This design was run with modified .lib files in place of the original ASAP7 PDK's. Gate delays, capacitances and power were changed (see the excerpt below), so these are not the results of the original ASAP7. The PDK's .lef, .gds and wire RC files are unchanged.

===== config.mk =====
export PLATFORM = asap7
export DESIGN_NAME = i2c_cmd_sequencer_flat
export DESIGN_NICKNAME = d
export VERILOG_FILES = /design/src/rtl/i2c_cmd_sequencer_if.sv /design/src/rtl/i2c_cmd_sequencer.sv /design/src/flat_wrapper.sv
export SDC_FILE = /design/constraint.sdc
export NUM_CORES = 1
export LEC_CHECK = 0
export ABC_CLOCK_PERIOD_IN_PS = 400
export BUFFER_PORTS_ARGS = -buffer_cell BUFx2_ASAP7_75t_R
export CORE_MARGIN = 1
export CORE_UTILIZATION = 50
export CORNER = TC
export CTS_BUF_LIST = BUFx8_ASAP7_75t_R
export DETAILED_ROUTE_END_ITERATION = 10
export GPL_TIMING_DRIVEN = 0
export PLACE_DENSITY = 0.71
export SLEW_MARGIN = 30
export SYNTH_ARGS = -nofsm -noshare
export SYNTH_HDL_FRONTEND = slang
export SYNTH_SLANG_ARGS = --single-unit
export TC_NLDM_LIB_FILES = /design/modified/asap7sc7p5t_AO_RVT_TT_nldm_211120.lib /design/modified/asap7sc7p5t_INVBUF_RVT_TT_nldm_220122.lib /design/modified/asap7sc7p5t_OA_RVT_TT_nldm_211120.lib /design/modified/asap7sc7p5t_SIMPLE_RVT_TT_nldm_211120.lib /design/modified/asap7sc7p5t_SEQ_RVT_TT_nldm_220123.lib

===== constraint.sdc =====
# times in ps, capacitances in fF
create_clock -name clk -period 400 [get_ports clk]
set_input_delay 80 -clock clk [delete_from_list [all_inputs] [get_ports clk]]
set_output_delay 80 -clock clk [all_outputs]
set_load 2 [all_outputs]

===== src/rtl/i2c_cmd_sequencer_if.sv =====
// Command, I2C-master and response signals of the i2c_cmd_sequencer.
// The slave modport is the sequencer's view; the master modport is its environment's view.
interface i2c_cmd_sequencer_if #(
    parameter int unsigned DEPTH = 4
);
    localparam int unsigned CW = $clog2(DEPTH + 1);

    logic          cmd_valid;
    logic          cmd_ready;
    logic [6:0]    cmd_dev_addr;
    logic [7:0]    cmd_inner_addr;
    logic [7:0]    cmd_wdata;
    logic          cmd_rw;
    logic [6:0]    devAddr;
    logic [7:0]    devInnerAddr;
    logic [7:0]    sendData;
    logic          rw;
    logic          go;
    logic          done;
    logic [7:0]    readData;
    logic          rsp_valid;
    logic          rsp_ready;
    logic [7:0]    rsp_data;
    logic          rsp_rw;
    logic          rsp_timeout;
    logic          busy;
    logic [CW-1:0] queue_count;

    modport slave (
        input  cmd_valid, cmd_dev_addr, cmd_inner_addr, cmd_wdata, cmd_rw,
        input  done, readData, rsp_ready,
        output cmd_ready, devAddr, devInnerAddr, sendData, rw, go,
        output rsp_valid, rsp_data, rsp_rw, rsp_timeout, busy, queue_count
    );

    modport master (
        output cmd_valid, cmd_dev_addr, cmd_inner_addr, cmd_wdata, cmd_rw,
        output done, readData, rsp_ready,
        input  cmd_ready, devAddr, devInnerAddr, sendData, rw, go,
        input  rsp_valid, rsp_data, rsp_rw, rsp_timeout, busy, queue_count
    );
endinterface


===== src/rtl/i2c_cmd_sequencer.sv =====
// Queues register-level I2C transactions, issues them one at a time to the
// I2C master, and returns one response (read data or timeout) per command.
module i2c_cmd_sequencer #(
    parameter int unsigned DEPTH   = 4,
    parameter int unsigned TIMEOUT = 50000
) (
    input  logic               clk,
    input  logic               rst,
    i2c_cmd_sequencer_if.slave bus
);
    localparam int unsigned CW = $clog2(DEPTH + 1);
    localparam int unsigned PW = $clog2(DEPTH);
    localparam int unsigned TW = $clog2(TIMEOUT);

    typedef enum logic [1:0] {IDLE, WAIT, RESP} state_e;

    typedef struct packed {
        logic [6:0] dev_addr;
        logic [7:0] inner_addr;
        logic [7:0] wdata;
        logic       rw;
    } cmd_t;

    cmd_t          mem_q [DEPTH];
    logic [PW-1:0] wr_ptr_q, wr_ptr_d, rd_ptr_q, rd_ptr_d;
    logic [CW-1:0] count_q, count_d;
    state_e        state_q, state_d;
    logic [TW-1:0] timer_q, timer_d;
    cmd_t          cur_q, cur_d;
    logic          done_q;
    logic          go_q, go_d;
    logic          cmd_ready_q, cmd_ready_d;
    logic          busy_q, busy_d;
    logic          rsp_valid_q, rsp_valid_d;
    logic [7:0]    rsp_data_q, rsp_data_d;
    logic          rsp_rw_q, rsp_rw_d;
    logic          rsp_timeout_q, rsp_timeout_d;
    logic          push_c, pop_c, done_rise_c;

    // A done level that was already high before this cycle is not a completion.
    assign push_c      = bus.cmd_valid & cmd_ready_q;
    assign done_rise_c = bus.done & ~done_q;

    always_comb begin
        state_d       = state_q;
        timer_d       = timer_q;
        cur_d         = cur_q;
        go_d          = go_q;
        rsp_valid_d   = rsp_valid_q;
        rsp_data_d    = rsp_data_q;
        rsp_rw_d      = rsp_rw_q;
        rsp_timeout_d = rsp_timeout_q;
        pop_c         = 1'b0;
        case (state_q)
            IDLE: begin
                if (count_q != '0) begin
                    pop_c   = 1'b1;
                    cur_d   = mem_q[rd_ptr_q];
                    go_d    = 1'b1;
                    timer_d = '0;
                    state_d = WAIT;
                end
            end
            WAIT: begin
                timer_d = timer_q + TW'(1);
                if (done_rise_c) begin
                    rsp_data_d    = cur_q.rw ? bus.readData : 8'h00;
                    rsp_rw_d      = cur_q.rw;
                    rsp_timeout_d = 1'b0;
                    go_d          = 1'b0;
                    rsp_valid_d   = 1'b1;
                    state_d       = RESP;
                end else if (timer_q == TW'(TIMEOUT - 1)) begin
                    rsp_data_d    = 8'h00;
                    rsp_rw_d      = cur_q.rw;
                    rsp_timeout_d = 1'b1;
                    go_d          = 1'b0;
                    rsp_valid_d   = 1'b1;
                    state_d       = RESP;
                end
            end
            RESP: begin
                if (bus.rsp_ready) begin
                    rsp_valid_d = 1'b0;
                    state_d     = IDLE;
                end
            end
            default: state_d = IDLE;
        endcase

        // FIFO bookkeeping; ready deliberately ignores a same-cycle pop.
        wr_ptr_d    = push_c ? wr_ptr_q + PW'(1) : wr_ptr_q;
        rd_ptr_d    = pop_c  ? rd_ptr_q + PW'(1) : rd_ptr_q;
        count_d     = count_q + CW'(push_c) - CW'(pop_c);
        cmd_ready_d = count_d < CW'(DEPTH);
        busy_d      = (state_d != IDLE) || (count_d != '0);
    end

    always_ff @(posedge clk or negedge rst) begin
        if (!rst) begin
            state_q       <= IDLE;
            timer_q       <= '0;
            cur_q         <= '0;
            done_q        <= 1'b0;
            go_q          <= 1'b0;
            wr_ptr_q      <= '0;
            rd_ptr_q      <= '0;
            count_q       <= '0;
            cmd_ready_q   <= 1'b0;
            busy_q        <= 1'b0;
            rsp_valid_q   <= 1'b0;
            rsp_data_q    <= 8'h00;
            rsp_rw_q      <= 1'b0;
            rsp_timeout_q <= 1'b0;
        end else begin
            state_q       <= state_d;
            timer_q       <= timer_d;
            cur_q         <= cur_d;
            done_q        <= bus.done;
            go_q          <= go_d;
            wr_ptr_q      <= wr_ptr_d;
            rd_ptr_q      <= rd_ptr_d;
            count_q       <= count_d;
            cmd_ready_q   <= cmd_ready_d;
            busy_q        <= busy_d;
            rsp_valid_q   <= rsp_valid_d;
            rsp_data_q    <= rsp_data_d;
            rsp_rw_q      <= rsp_rw_d;
            rsp_timeout_q <= rsp_timeout_d;
        end
    end

    // Storage needs no reset: only entries behind a valid write pointer are read.
    always_ff @(posedge clk) begin
        if (push_c) begin
            mem_q[wr_ptr_q] <= cmd_t'{dev_addr:   bus.cmd_dev_addr,
                                      inner_addr: bus.cmd_inner_addr,
                                      wdata:      bus.cmd_wdata,
                                      rw:         bus.cmd_rw};
        end
    end

    assign bus.cmd_ready    = cmd_ready_q;
    assign bus.devAddr      = cur_q.dev_addr;
    assign bus.devInnerAddr = cur_q.inner_addr;
    assign bus.sendData     = cur_q.wdata;
    assign bus.rw           = cur_q.rw;
    assign bus.go           = go_q;
    assign bus.rsp_valid    = rsp_valid_q;
    assign bus.rsp_data     = rsp_data_q;
    assign bus.rsp_rw       = rsp_rw_q;
    assign bus.rsp_timeout  = rsp_timeout_q;
    assign bus.busy         = busy_q;
    assign bus.queue_count  = count_q;
endmodule


===== src/flat_wrapper.sv =====
// flat-port wrapper written by rule: the top's interface ports become plain ports
module i2c_cmd_sequencer_flat 
#(
    parameter int unsigned DEPTH   = 4,
    parameter int unsigned TIMEOUT = 50000
)
  (clk, rst, bus_cmd_valid, bus_cmd_dev_addr, bus_cmd_inner_addr, bus_cmd_wdata, bus_cmd_rw, bus_done, bus_readData, bus_rsp_ready, bus_cmd_ready, bus_devAddr, bus_devInnerAddr, bus_sendData, bus_rw, bus_go, bus_rsp_valid, bus_rsp_data, bus_rsp_rw, bus_rsp_timeout, bus_busy, bus_queue_count);
  i2c_cmd_sequencer_if #(.DEPTH(DEPTH)) bus_i ();
  input  logic clk;
  input  logic rst;
  input wire logic [$bits(bus_i.cmd_valid)-1:0] bus_cmd_valid;
  input wire logic [$bits(bus_i.cmd_dev_addr)-1:0] bus_cmd_dev_addr;
  input wire logic [$bits(bus_i.cmd_inner_addr)-1:0] bus_cmd_inner_addr;
  input wire logic [$bits(bus_i.cmd_wdata)-1:0] bus_cmd_wdata;
  input wire logic [$bits(bus_i.cmd_rw)-1:0] bus_cmd_rw;
  input wire logic [$bits(bus_i.done)-1:0] bus_done;
  input wire logic [$bits(bus_i.readData)-1:0] bus_readData;
  input wire logic [$bits(bus_i.rsp_ready)-1:0] bus_rsp_ready;
  output wire logic [$bits(bus_i.cmd_ready)-1:0] bus_cmd_ready;
  output wire logic [$bits(bus_i.devAddr)-1:0] bus_devAddr;
  output wire logic [$bits(bus_i.devInnerAddr)-1:0] bus_devInnerAddr;
  output wire logic [$bits(bus_i.sendData)-1:0] bus_sendData;
  output wire logic [$bits(bus_i.rw)-1:0] bus_rw;
  output wire logic [$bits(bus_i.go)-1:0] bus_go;
  output wire logic [$bits(bus_i.rsp_valid)-1:0] bus_rsp_valid;
  output wire logic [$bits(bus_i.rsp_data)-1:0] bus_rsp_data;
  output wire logic [$bits(bus_i.rsp_rw)-1:0] bus_rsp_rw;
  output wire logic [$bits(bus_i.rsp_timeout)-1:0] bus_rsp_timeout;
  output wire logic [$bits(bus_i.busy)-1:0] bus_busy;
  output wire logic [$bits(bus_i.queue_count)-1:0] bus_queue_count;
  assign bus_i.cmd_valid = bus_cmd_valid;
  assign bus_i.cmd_dev_addr = bus_cmd_dev_addr;
  assign bus_i.cmd_inner_addr = bus_cmd_inner_addr;
  assign bus_i.cmd_wdata = bus_cmd_wdata;
  assign bus_i.cmd_rw = bus_cmd_rw;
  assign bus_i.done = bus_done;
  assign bus_i.readData = bus_readData;
  assign bus_i.rsp_ready = bus_rsp_ready;
  assign bus_cmd_ready = bus_i.cmd_ready;
  assign bus_devAddr = bus_i.devAddr;
  assign bus_devInnerAddr = bus_i.devInnerAddr;
  assign bus_sendData = bus_i.sendData;
  assign bus_rw = bus_i.rw;
  assign bus_go = bus_i.go;
  assign bus_rsp_valid = bus_i.rsp_valid;
  assign bus_rsp_data = bus_i.rsp_data;
  assign bus_rsp_rw = bus_i.rsp_rw;
  assign bus_rsp_timeout = bus_i.rsp_timeout;
  assign bus_busy = bus_i.busy;
  assign bus_queue_count = bus_i.queue_count;
  i2c_cmd_sequencer #(.DEPTH(DEPTH), .TIMEOUT(TIMEOUT)) u_core (.clk(clk), .rst(rst), .bus(bus_i));
endmodule

===== asap7_excerpts/config.mk =====
# From asap7/config.mk (excerpt)
# The design's config.mk overrides what is set with ?=.
export DONT_USE_CELLS          = *x1p*_ASAP7* *xp*_ASAP7*
export DONT_USE_CELLS          += SDF* ICG*
export MIN_ROUTING_LAYER       ?= M2
export MIN_CLK_ROUTING_LAYER   ?= M4
export MAX_ROUTING_LAYER       ?= M7

===== asap7_excerpts/tech.lef =====
# From asap7/lef/asap7_tech_1x_201209.lef (excerpt)
LAYER M1
  TYPE ROUTING ;
  DIRECTION VERTICAL ;
  PITCH 0.036 ;
  WIDTH 0.018 ;
END M1
LAYER M2
  TYPE ROUTING ;
  DIRECTION HORIZONTAL ;
  WIDTH 0.018 ;
  PITCH 0.045 0.036 ;
END M2
LAYER M3
  TYPE ROUTING ;
  DIRECTION VERTICAL ;
  PITCH 0.036 ;
  WIDTH 0.018 ;
END M3
LAYER M4
  TYPE ROUTING ;
  DIRECTION HORIZONTAL ;
  PITCH 0.048 ;
  WIDTH 0.024 ;
END M4
LAYER M5
  TYPE ROUTING ;
  DIRECTION VERTICAL ;
  PITCH 0.048 ;
  WIDTH 0.024 ;
END M5
LAYER M6
  TYPE ROUTING ;
  DIRECTION HORIZONTAL ;
  PITCH 0.064 ;
  WIDTH 0.032 ;
END M6
LAYER M7
  TYPE ROUTING ;
  DIRECTION VERTICAL ;
  PITCH 0.064 ;
  WIDTH 0.032 ;
  TYPE ROUTING ;
  DIRECTION VERTICAL ;
END M7
# From asap7/lef/asap7sc7p5t_28_R_1x_220121a.lef (excerpt)
SITE asap7sc7p5t
  CLASS CORE ;
  SIZE 0.054 BY 0.270 ;
END asap7sc7p5t

===== asap7_excerpts/setRC.tcl =====
# From asap7/setRC.tcl (excerpt)
# kohm/um and fF/um, for estimates until the routed wires are extracted.
set_layer_rc -layer M2 -resistance 4.62311E-02 -capacitance 1.84542E-01
set_layer_rc -layer M3 -resistance 3.63251E-02 -capacitance 1.53955E-01
set_layer_rc -layer M4 -resistance 2.03083E-02 -capacitance 1.89434E-01
set_layer_rc -layer M5 -resistance 1.93005E-02 -capacitance 1.71593E-01
set_layer_rc -layer M6 -resistance 1.18619E-02 -capacitance 1.76146E-01
set_layer_rc -layer M7 -resistance 1.25311E-02 -capacitance 1.47030E-01
set_wire_rc -signal -resistance 3.23151E-02 -capacitance 1.73323E-01
set_wire_rc -clock -resistance 5.13971E-02 -capacitance 1.44549E-01

===== asap7_excerpts/modified/cells.lib =====
/* modified .lib: these are not the original PDK's values */
/* Excerpt of the modified library that the flow read. Cells: for some kinds of gate, the type with
   the most total area after synthesis of run 1. Some cells of the worst setup path after synthesis
   of run 1 are included. Delay tables are given for some arcs of that path, cut to the rows and
   columns near its slews and loads. Of an arc's conditions, only those that set its delay on the
   path are kept. The other tables are samples, cut to their first index points. All files have the
   units and conditions of the first. Everything else is left out. */
/* /design/modified/asap7sc7p5t_AO_RVT_TT_nldm_211120.lib (modified) */
library (asap7sc7p5t_AO_RVT_TT_nldm_211120) {
  delay_model : table_lookup;
  capacitive_load_unit (1,ff);
  leakage_power_unit : "1pW";
  time_unit : "1ps";
  voltage_unit : "1V";
  nom_voltage : 0.7;
  lu_table_template (delay_template_7x7_x1) {
    variable_1 : input_net_transition;
    variable_2 : total_output_net_capacitance;
  }
  power_lut_template (power_template_7x7_x1) {
    variable_1 : input_transition_time;
    variable_2 : total_output_net_capacitance;
  }
  cell (AO21x1_ASAP7_75t_R) {
    area : 0.08748;
    leakage_power () {
      value : 100.706;
    }
    pin (Y) {
      direction : output;
      function : "(A1 * A2) + (B)";
      max_capacitance : 46.08;
      internal_power () {
        related_pin : "B";
        when : "(!A1 * !A2)";
        rise_power (power_template_7x7_x1) {
          index_1 ("5, 10");
          index_2 ("0.72, 1.44");
          values ( \
            "0.0869219, 0.0904084", \
            "0.0833443, 0.0866338" \
          );
        }
      }
    }
    pin (A1) {
      direction : input;
      capacitance : 0.67835;
      rise_capacitance : 0.67835;
      fall_capacitance : 0.667924;
    }
    pin (A2) {
      direction : input;
      capacitance : 0.695424;
      rise_capacitance : 0.695424;
      fall_capacitance : 0.694924;
    }
    pin (B) {
      direction : input;
      capacitance : 0.696299;
      rise_capacitance : 0.688702;
      fall_capacitance : 0.696299;
    }
  }
  cell (AO21x2_ASAP7_75t_R) {
    area : 0.10206;
    pin (Y) {
      direction : output;
      function : "(A1 * A2) + (B)";
      max_capacitance : 92.16;
      timing () {
        related_pin : "B";
        timing_sense : positive_unate;
        timing_type : combinational;
        when : "(!A1 * A2)";
        cell_fall (delay_template_7x7_x1) {
          index_1 ("10, 20, 40");
          index_2 ("1.44, 2.88");
          values ( \
            "36.4824, 41.254", \
            "39.9895, 44.7939", \
            "46.7477, 51.4934" \
          );
        }
      }
    }
    pin (A1) {
      direction : input;
      capacitance : 0.678734;
      rise_capacitance : 0.678734;
      fall_capacitance : 0.669495;
    }
    pin (A2) {
      direction : input;
      capacitance : 0.697596;
      rise_capacitance : 0.697596;
      fall_capacitance : 0.697106;
    }
    pin (B) {
      direction : input;
      capacitance : 0.698384;
      rise_capacitance : 0.689551;
      fall_capacitance : 0.698384;
    }
  }
}
/* /design/modified/asap7sc7p5t_INVBUF_RVT_TT_nldm_220122.lib (modified) */
library (asap7sc7p5t_INVBUF_RVT_TT_nldm_211120) {
  lu_table_template (delay_template_7x7_x1) {
    variable_1 : input_net_transition;
    variable_2 : total_output_net_capacitance;
  }
  cell (BUFx2_ASAP7_75t_R) {
    area : 0.0729;
    leakage_power () {
      value : 87.3126;
    }
    pin (Y) {
      direction : output;
      function : "A";
      max_capacitance : 92.16;
    }
    pin (A) {
      direction : input;
      capacitance : 0.59305;
      rise_capacitance : 0.59305;
      fall_capacitance : 0.592995;
    }
  }
  cell (BUFx3_ASAP7_75t_R) {
    area : 0.08748;
    pin (Y) {
      direction : output;
      function : "A";
      max_capacitance : 92.16;
      timing () {
        related_pin : "A";
        timing_sense : positive_unate;
        timing_type : combinational;
        cell_fall (delay_template_7x7_x1) {
          index_1 ("20, 40, 80");
          index_2 ("5.76, 11.52");
          values ( \
            "24.8958, 30.6837", \
            "30.6319, 36.5926", \
            "38.6199, 44.7844" \
          );
        }
      }
    }
    pin (A) {
      direction : input;
      capacitance : 0.698845;
      rise_capacitance : 0.698845;
      fall_capacitance : 0.698818;
    }
  }
  cell (INVx1_ASAP7_75t_R) {
    area : 0.04374;
    leakage_power () {
      value : 38.3691;
    }
    pin (Y) {
      direction : output;
      function : "!A";
      max_capacitance : 46.08;
      timing () {
        related_pin : "A";
        timing_sense : negative_unate;
        timing_type : combinational;
        cell_rise (delay_template_7x7_x1) {
          index_1 ("5, 10");
          index_2 ("0.72, 1.44");
          values ( \
            "8.21951, 11.7111", \
            "10.3522, 13.8229" \
          );
        }
      }
    }
    pin (A) {
      direction : input;
      capacitance : 0.77491;
      rise_capacitance : 0.77491;
      fall_capacitance : 0.774559;
    }
  }
}
/* /design/modified/asap7sc7p5t_OA_RVT_TT_nldm_211120.lib (modified) */
library (asap7sc7p5t_OA_RVT_TT_nldm_211120) {
  lu_table_template (delay_template_7x7_x1) {
    variable_1 : input_net_transition;
    variable_2 : total_output_net_capacitance;
  }
  cell (OA211x2_ASAP7_75t_R) {
    area : 0.11664;
    pin (Y) {
      direction : output;
      function : "(A1 * B * C) + (A2 * B * C)";
      max_capacitance : 92.16;
      timing () {
        related_pin : "A2";
        timing_sense : positive_unate;
        timing_type : combinational;
        cell_fall (delay_template_7x7_x1) {
          index_1 ("20, 40");
          index_2 ("1.44, 2.88");
          values ( \
            "45.8157, 50.8771", \
            "54.3411, 59.3398" \
          );
        }
      }
    }
    pin (A1) {
      direction : input;
      capacitance : 0.53202;
      rise_capacitance : 0.526604;
      fall_capacitance : 0.53202;
    }
    pin (A2) {
      direction : input;
      capacitance : 0.56343;
      rise_capacitance : 0.56315;
      fall_capacitance : 0.56343;
    }
    pin (B) {
      direction : input;
      capacitance : 0.429255;
      rise_capacitance : 0.429255;
      fall_capacitance : 0.422428;
    }
    pin (C) {
      direction : input;
      capacitance : 0.440855;
      rise_capacitance : 0.440855;
      fall_capacitance : 0.431483;
    }
  }
  cell (OA21x2_ASAP7_75t_R) {
    area : 0.10206;
    leakage_power () {
      value : 81.7981;
    }
    pin (Y) {
      direction : output;
      function : "(A1 * B) + (A2 * B)";
      max_capacitance : 92.16;
    }
    pin (A1) {
      direction : input;
      capacitance : 0.604606;
      rise_capacitance : 0.596388;
      fall_capacitance : 0.604606;
    }
    pin (A2) {
      direction : input;
      capacitance : 0.637531;
      rise_capacitance : 0.636477;
      fall_capacitance : 0.637531;
    }
    pin (B) {
      direction : input;
      capacitance : 0.624193;
      rise_capacitance : 0.624193;
      fall_capacitance : 0.615971;
    }
  }
}
/* /design/modified/asap7sc7p5t_SIMPLE_RVT_TT_nldm_211120.lib (modified) */
library (asap7sc7p5t_SIMPLE_RVT_TT_nldm_211120) {
  lu_table_template (delay_template_7x7_x1) {
    variable_1 : input_net_transition;
    variable_2 : total_output_net_capacitance;
  }
  power_lut_template (power_template_7x7_x1) {
    variable_1 : input_transition_time;
    variable_2 : total_output_net_capacitance;
  }
  cell (AND3x1_ASAP7_75t_R) {
    area : 0.08748;
    leakage_power () {
      value : 52.3952;
    }
    pin (Y) {
      direction : output;
      function : "(A * B * C)";
      max_capacitance : 46.08;
      timing () {
        related_pin : "A";
        timing_sense : positive_unate;
        timing_type : combinational;
        cell_rise (delay_template_7x7_x1) {
          index_1 ("5, 10, 20");
          index_2 ("0.72, 1.44, 2.88");
          values ( \
            "17.9606, 21.0622, 26.3664", \
            "19.0232, 22.1635, 27.4069", \
            "21.3734, 24.4235, 29.7184" \
          );
        }
      }
    }
    pin (A) {
      direction : input;
      capacitance : 0.772579;
      rise_capacitance : 0.771724;
      fall_capacitance : 0.772579;
    }
    pin (B) {
      direction : input;
      capacitance : 0.72445;
      rise_capacitance : 0.72445;
      fall_capacitance : 0.708842;
    }
    pin (C) {
      direction : input;
      capacitance : 0.7235;
      rise_capacitance : 0.7235;
      fall_capacitance : 0.706453;
    }
  }
  cell (NAND2x1_ASAP7_75t_R) {
    area : 0.08748;
    leakage_power () {
      value : 47.4425;
    }
    pin (Y) {
      direction : output;
      function : "(!A) + (!B)";
      max_capacitance : 46.08;
      timing () {
        related_pin : "A";
        timing_sense : negative_unate;
        timing_type : combinational;
        cell_rise (delay_template_7x7_x1) {
          index_1 ("5, 10");
          index_2 ("0.72, 1.44, 2.88");
          values ( \
            "10.4809, 13.4747, 19.314", \
            "12.2134, 15.3055, 21.1254" \
          );
        }
      }
    }
    pin (A) {
      direction : input;
      capacitance : 1.11891;
      rise_capacitance : 1.11891;
      fall_capacitance : 1.07799;
    }
    pin (B) {
      direction : input;
      capacitance : 1.11907;
      rise_capacitance : 1.11739;
      fall_capacitance : 1.11907;
    }
  }
  cell (NOR2x1_ASAP7_75t_R) {
    area : 0.08748;
    leakage_power () {
      value : 55.8027;
    }
    pin (Y) {
      direction : output;
      function : "(!A * !B)";
      max_capacitance : 46.08;
      timing () {
        related_pin : "A";
        timing_sense : negative_unate;
        timing_type : combinational;
        cell_rise (delay_template_7x7_x1) {
          index_1 ("5, 10, 20");
          index_2 ("0.72, 1.44");
          values ( \
            "7.50189, 9.76969", \
            "8.71725, 11.003", \
            "10.6469, 13.1903" \
          );
        }
      }
      internal_power () {
        related_pin : "B";
        rise_power (power_template_7x7_x1) {
          index_1 ("5, 10");
          index_2 ("0.72, 1.44, 2.88");
          values ( \
            "0.200711, 0.204645, 0.207471", \
            "0.194348, 0.200401, 0.20208" \
          );
        }
      }
    }
    pin (A) {
      direction : input;
      capacitance : 1.00136;
      rise_capacitance : 0.963743;
      fall_capacitance : 1.00136;
    }
    pin (B) {
      direction : input;
      capacitance : 1.01718;
      rise_capacitance : 1.01718;
      fall_capacitance : 1.01471;
    }
  }
  cell (OR3x1_ASAP7_75t_R) {
    area : 0.08748;
    leakage_power () {
      value : 41.4903;
    }
    pin (Y) {
      direction : output;
      function : "(A) + (B) + (C)";
      max_capacitance : 46.08;
    }
    pin (A) {
      direction : input;
      capacitance : 0.733471;
      rise_capacitance : 0.733471;
      fall_capacitance : 0.730871;
    }
    pin (B) {
      direction : input;
      capacitance : 0.685797;
      rise_capacitance : 0.671761;
      fall_capacitance : 0.685797;
    }
    pin (C) {
      direction : input;
      capacitance : 0.686152;
      rise_capacitance : 0.670807;
      fall_capacitance : 0.686152;
    }
  }
  cell (OR5x1_ASAP7_75t_R) {
    area : 0.11664;
    pin (Y) {
      direction : output;
      function : "(A) + (B) + (C) + (D) + (E)";
      max_capacitance : 46.08;
      timing () {
        related_pin : "D";
        timing_sense : positive_unate;
        timing_type : combinational;
        cell_fall (delay_template_7x7_x1) {
          index_1 ("20, 40, 80");
          index_2 ("0.72, 1.44");
          values ( \
            "61.7224, 67.5607", \
            "66.301, 72.1563", \
            "73.3423, 79.3494" \
          );
        }
      }
    }
    pin (A) {
      direction : input;
      capacitance : 0.64066;
      rise_capacitance : 0.64066;
      fall_capacitance : 0.638968;
    }
    pin (B) {
      direction : input;
      capacitance : 0.582387;
      rise_capacitance : 0.568113;
      fall_capacitance : 0.582387;
    }
    pin (C) {
      direction : input;
      capacitance : 0.580327;
      rise_capacitance : 0.565645;
      fall_capacitance : 0.580327;
    }
    pin (D) {
      direction : input;
      capacitance : 0.581109;
      rise_capacitance : 0.566731;
      fall_capacitance : 0.581109;
    }
    pin (E) {
      direction : input;
      capacitance : 0.627371;
      rise_capacitance : 0.611951;
      fall_capacitance : 0.627371;
    }
  }
  cell (TIEHIx1_ASAP7_75t_R) {
    area : 0.04374;
    leakage_power () {
      value : 0.447185;
    }
    pin (H) {
      direction : output;
      function : "1";
    }
  }
  cell (XNOR2x2_ASAP7_75t_R) {
    area : 0.16038;
    leakage_power () {
      value : 101.711;
    }
    pin (Y) {
      direction : output;
      function : "(A * B) + (!A * !B)";
      max_capacitance : 92.16;
      timing () {
        related_pin : "A";
        timing_sense : positive_unate;
        timing_type : combinational;
        when : "B";
        cell_rise (delay_template_7x7_x1) {
          index_1 ("5, 10");
          index_2 ("1.44, 2.88");
          values ( \
            "25.4723, 29.7711", \
            "26.8153, 31.1136" \
          );
        }
      }
    }
    pin (A) {
      direction : input;
      capacitance : 0.992108;
      rise_capacitance : 0.987761;
      fall_capacitance : 0.992108;
    }
    pin (B) {
      direction : input;
      capacitance : 0.959155;
      rise_capacitance : 0.959155;
      fall_capacitance : 0.852485;
    }
  }
}
/* /design/modified/asap7sc7p5t_SEQ_RVT_TT_nldm_220123.lib (modified) */
library (asap7sc7p5t_SEQ_RVT_TT_nldm_220123) {
  lu_table_template (delay_template_7x7) {
    variable_1 : input_net_transition;
    variable_2 : total_output_net_capacitance;
  }
  power_lut_template (passive_power_template_7x1) {
    variable_1 : input_transition_time;
  }
  cell (DFFASRHQNx1_ASAP7_75t_R) {
    area : 0.37908;
    pin (QN) {
      direction : output;
      function : "IQN";
      max_capacitance : 46.08;
      timing () {
        related_pin : "CLK";
        timing_sense : non_unate;
        timing_type : rising_edge;
        cell_fall (delay_template_7x7) {
          index_1 ("5, 10");
          index_2 ("1.44, 2.88, 5.76");
          values ( \
            "54.0637, 62.511, 75.0001", \
            "55.6678, 64.1192, 76.6083" \
          );
        }
      }
    }
    pin (CLK) {
      direction : input;
      capacitance : 0.573995;
      rise_capacitance : 0.573995;
      fall_capacitance : 0.571759;
    }
    pin (D) {
      direction : input;
      capacitance : 0.696482;
      rise_capacitance : 0.696482;
      fall_capacitance : 0.692856;
    }
    pin (RESETN) {
      direction : input;
      capacitance : 0.91734;
      rise_capacitance : 0.91734;
      fall_capacitance : 0.914282;
    }
    pin (SETN) {
      direction : input;
      capacitance : 1.33852;
      rise_capacitance : 1.33578;
      fall_capacitance : 1.33852;
    }
    ff (IQN,IQNN) {
      clear : "!SETN";
      clocked_on : "CLK";
      next_state : "!D";
      preset : "!RESETN";
    }
  }
  cell (DFFHQNx1_ASAP7_75t_R) {
    area : 0.2916;
    leakage_power () {
      value : 163.113;
    }
    pin (QN) {
      direction : output;
      function : "IQN";
      max_capacitance : 46.08;
    }
    pin (CLK) {
      direction : input;
      capacitance : 0.588673;
      rise_capacitance : 0.588339;
      fall_capacitance : 0.588673;
      internal_power () {
        when : "(!D * !QN)";
        fall_power (passive_power_template_7x1) {
          index_1 ("5, 10");
          values ( \
            "0.418901, 0.416396" \
          );
        }
      }
    }
    pin (D) {
      direction : input;
      capacitance : 0.692939;
      rise_capacitance : 0.692939;
      fall_capacitance : 0.689075;
    }
    ff (IQN,IQNN) {
      clocked_on : "CLK";
      next_state : "!D";
    }
  }
}

# results with the modified .lib
* The excerpt's cells in the synthesized netlist of run 1 *
cells by type
  cell type         number  area of all instances (um2)
  DFFHQNx1          96      27.994
  DFFASRHQNx1       64      24.261
  AO21x1            121     10.585
  NOR2x1            105     9.185
  INVx1             111     4.855
  NAND2x1           53      4.636
  BUFx2             49      3.572
  OA21x2            34      3.470
  OA211x2           27      3.149
  AND3x1            24      2.100
  OR3x1             12      1.050
  XNOR2x2           6       0.962
  OR5x1             1       0.117
  AO21x2            1       0.102
  BUFx3             1       0.087
  TIEHIx1           1       0.044
  other types (16)  79      9.200
  all cells         785     105.370

* Slew, load and delay along the worst setup path after synthesis of run 1 *
OpenSTA, ideal clock, no wires.

launch
  path type = reg-to-reg
  launch clock arrival = 0.0 ps

arcs
  cell type    pins       transitions   input slew (ps)  fanout  output load (fF)  cell delay (ps)
  DFFASRHQNx1  CLK to QN  rise to fall  0.0              5       4.02              65.9
  OR4x2        B to Y     fall to fall  42.2             6       4.44              77.7
  OR5x1        D to Y     fall to fall  36.3             1       0.70              65.3
  BUFx3        A to Y     fall to fall  21.1             8       5.96              25.4
  OR3x2        B to Y     fall to fall  16.1             5       3.62              55.1
  OA211x2      A2 to Y    fall to fall  28.6             1       0.70              46.9
  AO21x2       B to Y     fall to fall  16.7             1       0.69              36.3

end of the path
  arrival = 372.6 ps
  required time = 392.1 ps
  setup slack = 19.5 ps

# results with the modified .lib
==> out/metrics.yaml, run 1 <==
outcome:
  outcome: "completed"
route:
  wl_mm: 2.16
  drtPass1Iterations: 4
  drtAntennaViolNets: 0
  drc: 0
  wl_per_cell_um: 2.02
  via_count: 7269
  drt_iter0_drc: 180
  viasPerCell: 6.81
critical_path:
  path_delay_family: "simple AND/OR/NAND/NOR gates"
  endpoint_kind: "flop"
  cp_max_fo: 8
  cp_slowest_cell: "OR4x2"
  worst-path-buf-inv: 2
  max_stage_delay_ps: 69
  critical_path_arrival_ps: 444
  startpoint_type: "flop"
  path_cells: "BUFx6f > OR4x2 > OR5x1 > BUFx3 > OR3x2 > OA211x2 > AO21x2"
  cp.required_ps: 452
  critPathKind: "flop to flop"
cts:
  cts_setup_buffers: 0
  clkTransAtPathRegs_ps: 17
  clockBufferDepth: 2
  root_buffer: "BUFx8"
  numCtsBuffers: 17
  hold_buffers: 0
  post_cts_resized: 0
  insertion_delay_ps: 60
  clkSinkCount: 160
  ctsHtreeMaxLevel: 4
  cts_tree: "done"
timing:
  fin_tns_setup_ps: 0
  worst_pin_slew_ps: 74.8
  fin_skew_ps: 5.51
  final-max-slew-violation-count: 0
  setup_violations: 0
  hold_violations: 0
  slew_headroom_pct: 76.6
  fmaxAchievable_mhz: 2550
  period_share_pct: 98.2
  rsz0062_at_grt: "no"
  hold_slack_ps: 24.1
  period_needed_ps: 393
synth:
  synth_area_um2: 105
  ys_ff_latch: 160
  syn_inst: 785
  ys_top_cells_by_count: "AO21x1 (121), INVx1 (111), NOR2x1 (105)"
  synthArstFlopShare_pct: 40.0
  ys_seq_area_share_pct: 49.6
  synth_most_common_cell: "AO21x1"
  synth_cell_types: 32
  yosysTopAreaCellShare_pct: 26.6
  synth_top_cell_by_area: "DFFHQNx1"
  avgSynthCellArea_um2: 0.134
  synthTopCellsByArea: "DFFHQNx1 (27%), DFFASRHQNx1 (23%), AO21x1 (10%), NOR2x1 (8.7%), INVx1 (4.6%)"
  ys_warn_count: 1
  ys.flop_type: "DFFHQNx1"
die:
  io_pins: 78
  core_area_um2: 207
  die_area_um2: 273
  die_h_um: 16.5
  die_w_um: 16.5
  initial_core_util_pct: 50.9
  num_rows: 53
layout:
  drive_above_1_share_pct: 26.5
  area_growth_pct: 15.9
  insertedDiodeCount: 0
  nets: 986
pwr:
  p_switching_mw: 0.998
  p_clk_share_pct: 15.4
  pwr-share-comb_pct: 48.0
  p_leak_nw: 59.4
  ir_worst_vdd_v: 0.00466
  p_int_mw: 1.15
  swShare_pct: 46.5
  powerDensity_nw_per_um2: 17600
  pwr-share-seq_pct: 36.6
grt:
  gr-usage-all-layers_pct: 9.93
  grt_pass1_vias: 6567
  gr-total-overflow: 0
  grt_pass1_wl_mm: 3.34
  grt_max_degree: 65
placement:
  hpwl_mm: 1.47
  gp_congestion: 0.557
  io_buffers: 77
flow_run:
  drv_cap: 0
hold_path:
  min_path_type: "primary input to async pin"
routing by layer:
| metal | wire length [um] | vias up | share of wire (%) | track usage (%) |
|---|---|---|---|---|
| M5 | 55 | 0 | 2.5 | 2.57 |
| M4 | 218 | 58 | 10 | 2.65 |
| M6 | 0 | 0 | 0 | 0 |
| M2 | 876 | 4003 | 41 | 24.3 |
| M7 | 0 | - | 0 | 0 |
| M3 | 1010 | 388 | 47 | 19.2 |
| M1 | - | 2820 | - | - |
logic make-up after synthesis:
logic type | count (synthesis) | share of synthesized area, %
AOI/OAI and AO/OA | 229 | 22.1
other | 1 | 0.0415
xor gates and xnor gates | 6 | 0.913
and+or+nand+nor | 227 | 19.1
buffers and inverters | 162 | 8.22
DFF | 160 | 49.6
cells in the final DEF, fill, tap and decap left out, types with 5 or more instances in the layout:
cell,n
XNOR2x2,6
AO221x1,13
AOI21x1,16
AND2x2,17
OR3x1,12
TIEHIx1,64
AND3x1,24
DFFASRHQNx1,64
NOR2x1,105
NAND2x1,53
BUFx8,18
AO21x1,121
OAI21x1,12
INVx1,114
DFFHQNx1,96
OA21x2,34
BUFx3,5
OR4x1,7
BUFx2,125
OA211x2,27
worst register-to-register path, stage by stage, from the launching register on:
cell and delay, ps:
DFFASRHQNx1 57, BUFx6f 23, OR4x2 70, OR5x1 68, BUFx3 26, OR3x2 57
OA211x2 48, AO21x2 37
state kept, by name, summed over array words and instances (netlist names), 2 cells and up:
register / cells
u_core.bus.rsp_data: 8
u_core.mem_q: 96
u_core.rd_ptr_q: 2
u_core.bus.devInnerAddr: 8
u_core.wr_ptr_q: 2
u_core.timer_q: 16
u_core.bus.queue_count: 3
u_core.state_q: 2
u_core.bus.devAddr: 7
u_core.bus.sendData: 8
area by class of cell:
type	instances	area [um^2]
clock inverters	14	1.18
multi-input cells	462	44.4
inverters	111	4.86
fillers	1170	85.0
tie cells	64	2.80
well taps	106	3.09
flip-flops and latches	160	52.3
repair buffers	82	6.53
clock buffers	18	3.15
plain buffers	51	3.81
path summary, 6_finish.rpt:
check / cells past startpoint / slack, ps / endpoint / from
hold reg to reg: 1 / 58 / u_core.bus.rsp_data[5] / u_core.bus.rsp_data[5]
min in group clk: 1 / 26 / u_core.done_q / bus_done
setup / recovery: 7 / 7 / u_core.timer_q[14] / u_core.timer_q[0]
setup reg to reg: 7 / 7 / u_core.timer_q[14] / u_core.timer_q[0]
hold / removal: 1 / 24 / u_core.timer_q[5] / rst
max in group asynchronous: 2 / 313 / u_core.bus.sendData[3] / rst
power by group through the flow:
| stage | logic (mW) | registers, mW | clock network, mW |
|---|---|---|---|
| finish | 1.03 | 0.786 | 0.331 |
| global route | 1.09 | 0.800 | 0.346 |
| CTS | 1.03 | 0.788 | 0.333 |
| detailed placement | 1.02 | 0.798 | 0 |
| global placement | 1.02 | 0.796 | 0 |
| floorplan | 0.853 | 0.784 | 0 |
per-stage QoR:
stage	setup WS, ps	cells	instance area [um^2]	utilization [%]	power (mW)
6_report	7.15	1068	122	58.9	2.15
5_1_grt	0.399	1068	122	58.9	2.24
4_1_cts	2.59	1063	121	58.5	2.15
3_5_place_dp	4.91	1031	117	56.4	1.82
3_3_place_gp	7.20	1031	117	56.4	1.81
2_1_floorplan	19.5	848	108	-	1.64
No activity file was read; power rests on OpenSTA's default activity.
==> run 2, diff against run 1 <==
--- a/config.mk
+++ b/config.mk
@@ -8,12 +8,12 @@
 export ABC_CLOCK_PERIOD_IN_PS = 400
 export BUFFER_PORTS_ARGS = -buffer_cell BUFx2_ASAP7_75t_R
 export CORE_MARGIN = 1
-export CORE_UTILIZATION = 50
+export CORE_UTILIZATION = 59
 export CORNER = TC
-export CTS_BUF_LIST = BUFx8_ASAP7_75t_R
 export DETAILED_ROUTE_END_ITERATION = 10
 export GPL_TIMING_DRIVEN = 0
-export PLACE_DENSITY = 0.71
+export PLACE_DENSITY = 0.81
+export SKIP_LAST_GASP = 1
 export SLEW_MARGIN = 30
 export SYNTH_ARGS = -nofsm -noshare
 export SYNTH_HDL_FRONTEND = slang
# results with the modified .lib
==> run 2 against run 1 <==
Compared with the run above: register-to-register slack improved by 5 ps; worst setup slack improved by 5.4 ps; non-clock buffer count down 2; sequential share of layout area grew 0.087 points; clock skew increased by 2.4 ps; die area decreased by 13%; combinational power is essentially flat; hold slack got worse by 19 ps; design area shrank 0.20%; critical path type unchanged; highest routed layer unchanged.
==> out/metrics.yaml, run 2 (synthesis gave the netlist of run 1 again) <==
critical_path:
  critical_path_arrival_ps: 456
  max_stage_delay_ps: 72
  critPathKind: "flop to flop"
  cp_max_fo: 8
  ff2ff_setup_slack_ps: 13
  path_delay_family: "simple AND/OR/NAND/NOR gates"
  cp.depth: 6
  startpoint_type: "flop"
  worst-path-buf-inv: 1
  endpoint_kind: "flop"
  cp.required_ps: 469
  rr_worst_depth: 6
  path_cells: "OR4x2 > OR5x1 > BUFx3 > OR3x2 > OA211x2 > AO21x2"
  cp_slowest_cell: "DFFASRHQNx1"
timing:
  fin_skew_ps: 7.89
  hold_violations: 0
  rsz0062_at_grt: "no"
  fmaxAchievable_mhz: 2580
  setup_violations: 0
  period_share_pct: 96.9
  fin_tns_setup_ps: 0
  final-max-slew-violation-count: 0
  period_needed_ps: 387
  worst_pin_slew_ps: 72.9
  slew_headroom_pct: 77.2
layout:
  insertedDiodeCount: 0
  drive_above_1_share_pct: 26.7
  area_growth_pct: 15.6
  nets: 984
  regMostFlops: "u_core.mem_q"
  final_cells: 1058
  reg_top3: "u_core.mem_q (96), u_core.timer_q (16)"
  fillers: 944
  largest_register_ffs: 96
  final_cell_mix: "BUFx2 (128), AO21x1 (121), INVx1 (111), NOR2x1 (105), DFFHQNx1 (96)"
  final_common_cell: "BUFx2"
cts:
  clockBufferDepth: 2
  root_buffer: "BUFx4"
  cts_setup_buffers: 0
  insertion_delay_ps: 80
  cts_tree: "done"
  ctsHtreeMaxLevel: 4
  clkTransAtPathRegs_ps: 15
  numCtsBuffers: 17
  post_cts_resized: 0
  hold_buffers: 0
  clkSinkCount: 160
route:
  viasPerCell: 6.75
  drtPass1Iterations: 4
  drtAntennaViolNets: 0
  drc: 0
  wl_per_cell_um: 1.94
  wl_mm: 2.06
  drt_iter0_drc: 185
  via_count: 7141
placement:
  io_buffers: 77
  gp_congestion: 0.571
  hpwl_mm: 1.44
  dpl.cell_count: 1023
die:
  io_pins: 78
  initial_core_util_pct: 60.0
  die_w_um: 15.4
  core_area_um2: 176
  num_rows: 49
  die_area_um2: 236
  die_h_um: 15.4
grt:
  grt_pass1_vias: 6576
  gr-total-overflow: 0
  grt_pass1_wl_mm: 3.24
  gr-usage-all-layers_pct: 11.0
  grt_max_degree: 65
outcome:
  outcome: "completed"
hold_path:
  min_path_type: "primary input to flop"
  holdPathStages: 1
pwr:
  ir_worst_vdd_v: 0.00528
  p_leak_nw: 59.5
  powerDensity_nw_per_um2: 17700
flow_run:
  drv_cap: 0
run 2: cell count changes in the layout (fill, tap and decap cells not counted):
cell | previous run | this run
BUFx8 | 18 | 1
BUFx3 | 5 | 3
BUFx12f | 0 | 1
INVx6 | 3 | 0
INVx1 | 114 | 111
BUFx10 | 0 | 16
INVx4 | 2 | 4
BUFx16f | 2 | 1
INVx2 | 0 | 5
BUFx2 | 125 | 128
BUFx4 | 0 | 1
INVx5 | 3 | 0
INVx3 | 3 | 2
run 2: worst paths after layout:
path | start | end
worst min register to register | u_core.bus.rsp_data[2] | u_core.bus.rsp_data[2]
min in group asynchronous | rst | u_core.bus.rsp_rw
worst min-delay path | bus_done | u_core.done_q
worst max register to register | u_core.timer_q[1] | u_core.timer_q[14]
max in group asynchronous | rst | u_core.bus.devAddr[6]
worst max-delay path | u_core.timer_q[1] | u_core.timer_q[14]
run 2: area by class of cell:
type,count,area (um^2),share of cell area (%)
clock buffer,21,3.76,3.09
inverter,111,4.86,3.99
tap,98,2.86,2.35
tie,64,2.80,2.30
timing repair buffer,80,6.30,5.17
multi-input combinational,462,44.4,36.5
clock inverter,11,0.787,0.646
sequential,160,52.3,42.9
buffer,51,3.81,3.12
run 2: stage by stage:
stage / util [%] / hold slack, ps / area (um^2) / total power, mW / worst slack, ps
global route: 69.3 / 1.27 / 122 / 2.24 / 3.89
global placement: 66.3 / 57.9 / 117 / 1.81 / 8.21
floorplan: - / 56.7 / 108 / 1.64 / 19.5
CTS: 68.9 / 6.04 / 121 / 2.15 / 2.22
detailed placement: 66.4 / 58.6 / 117 / 1.82 / 5.52
finish: 69.3 / 5.07 / 122 / 2.15 / 12.6
run 2: per-layer routing:
layer	GRT usage [%]	routed length [um]	vias to the layer above
M6	0	0	0
M2	26.4	783	3837
M4	3.46	245	54
M7	0	0	-
M1	-	-	2816
M3	21.8	987	434
M5	2.41	40	0
run 2: power by group:
| part | switching [mW] | internal, mW |
|---|---|---|
| clock network | 0.209 | 0.129 |
| logic | 0.606 | 0.421 |
| registers | 0.171 | 0.619 |
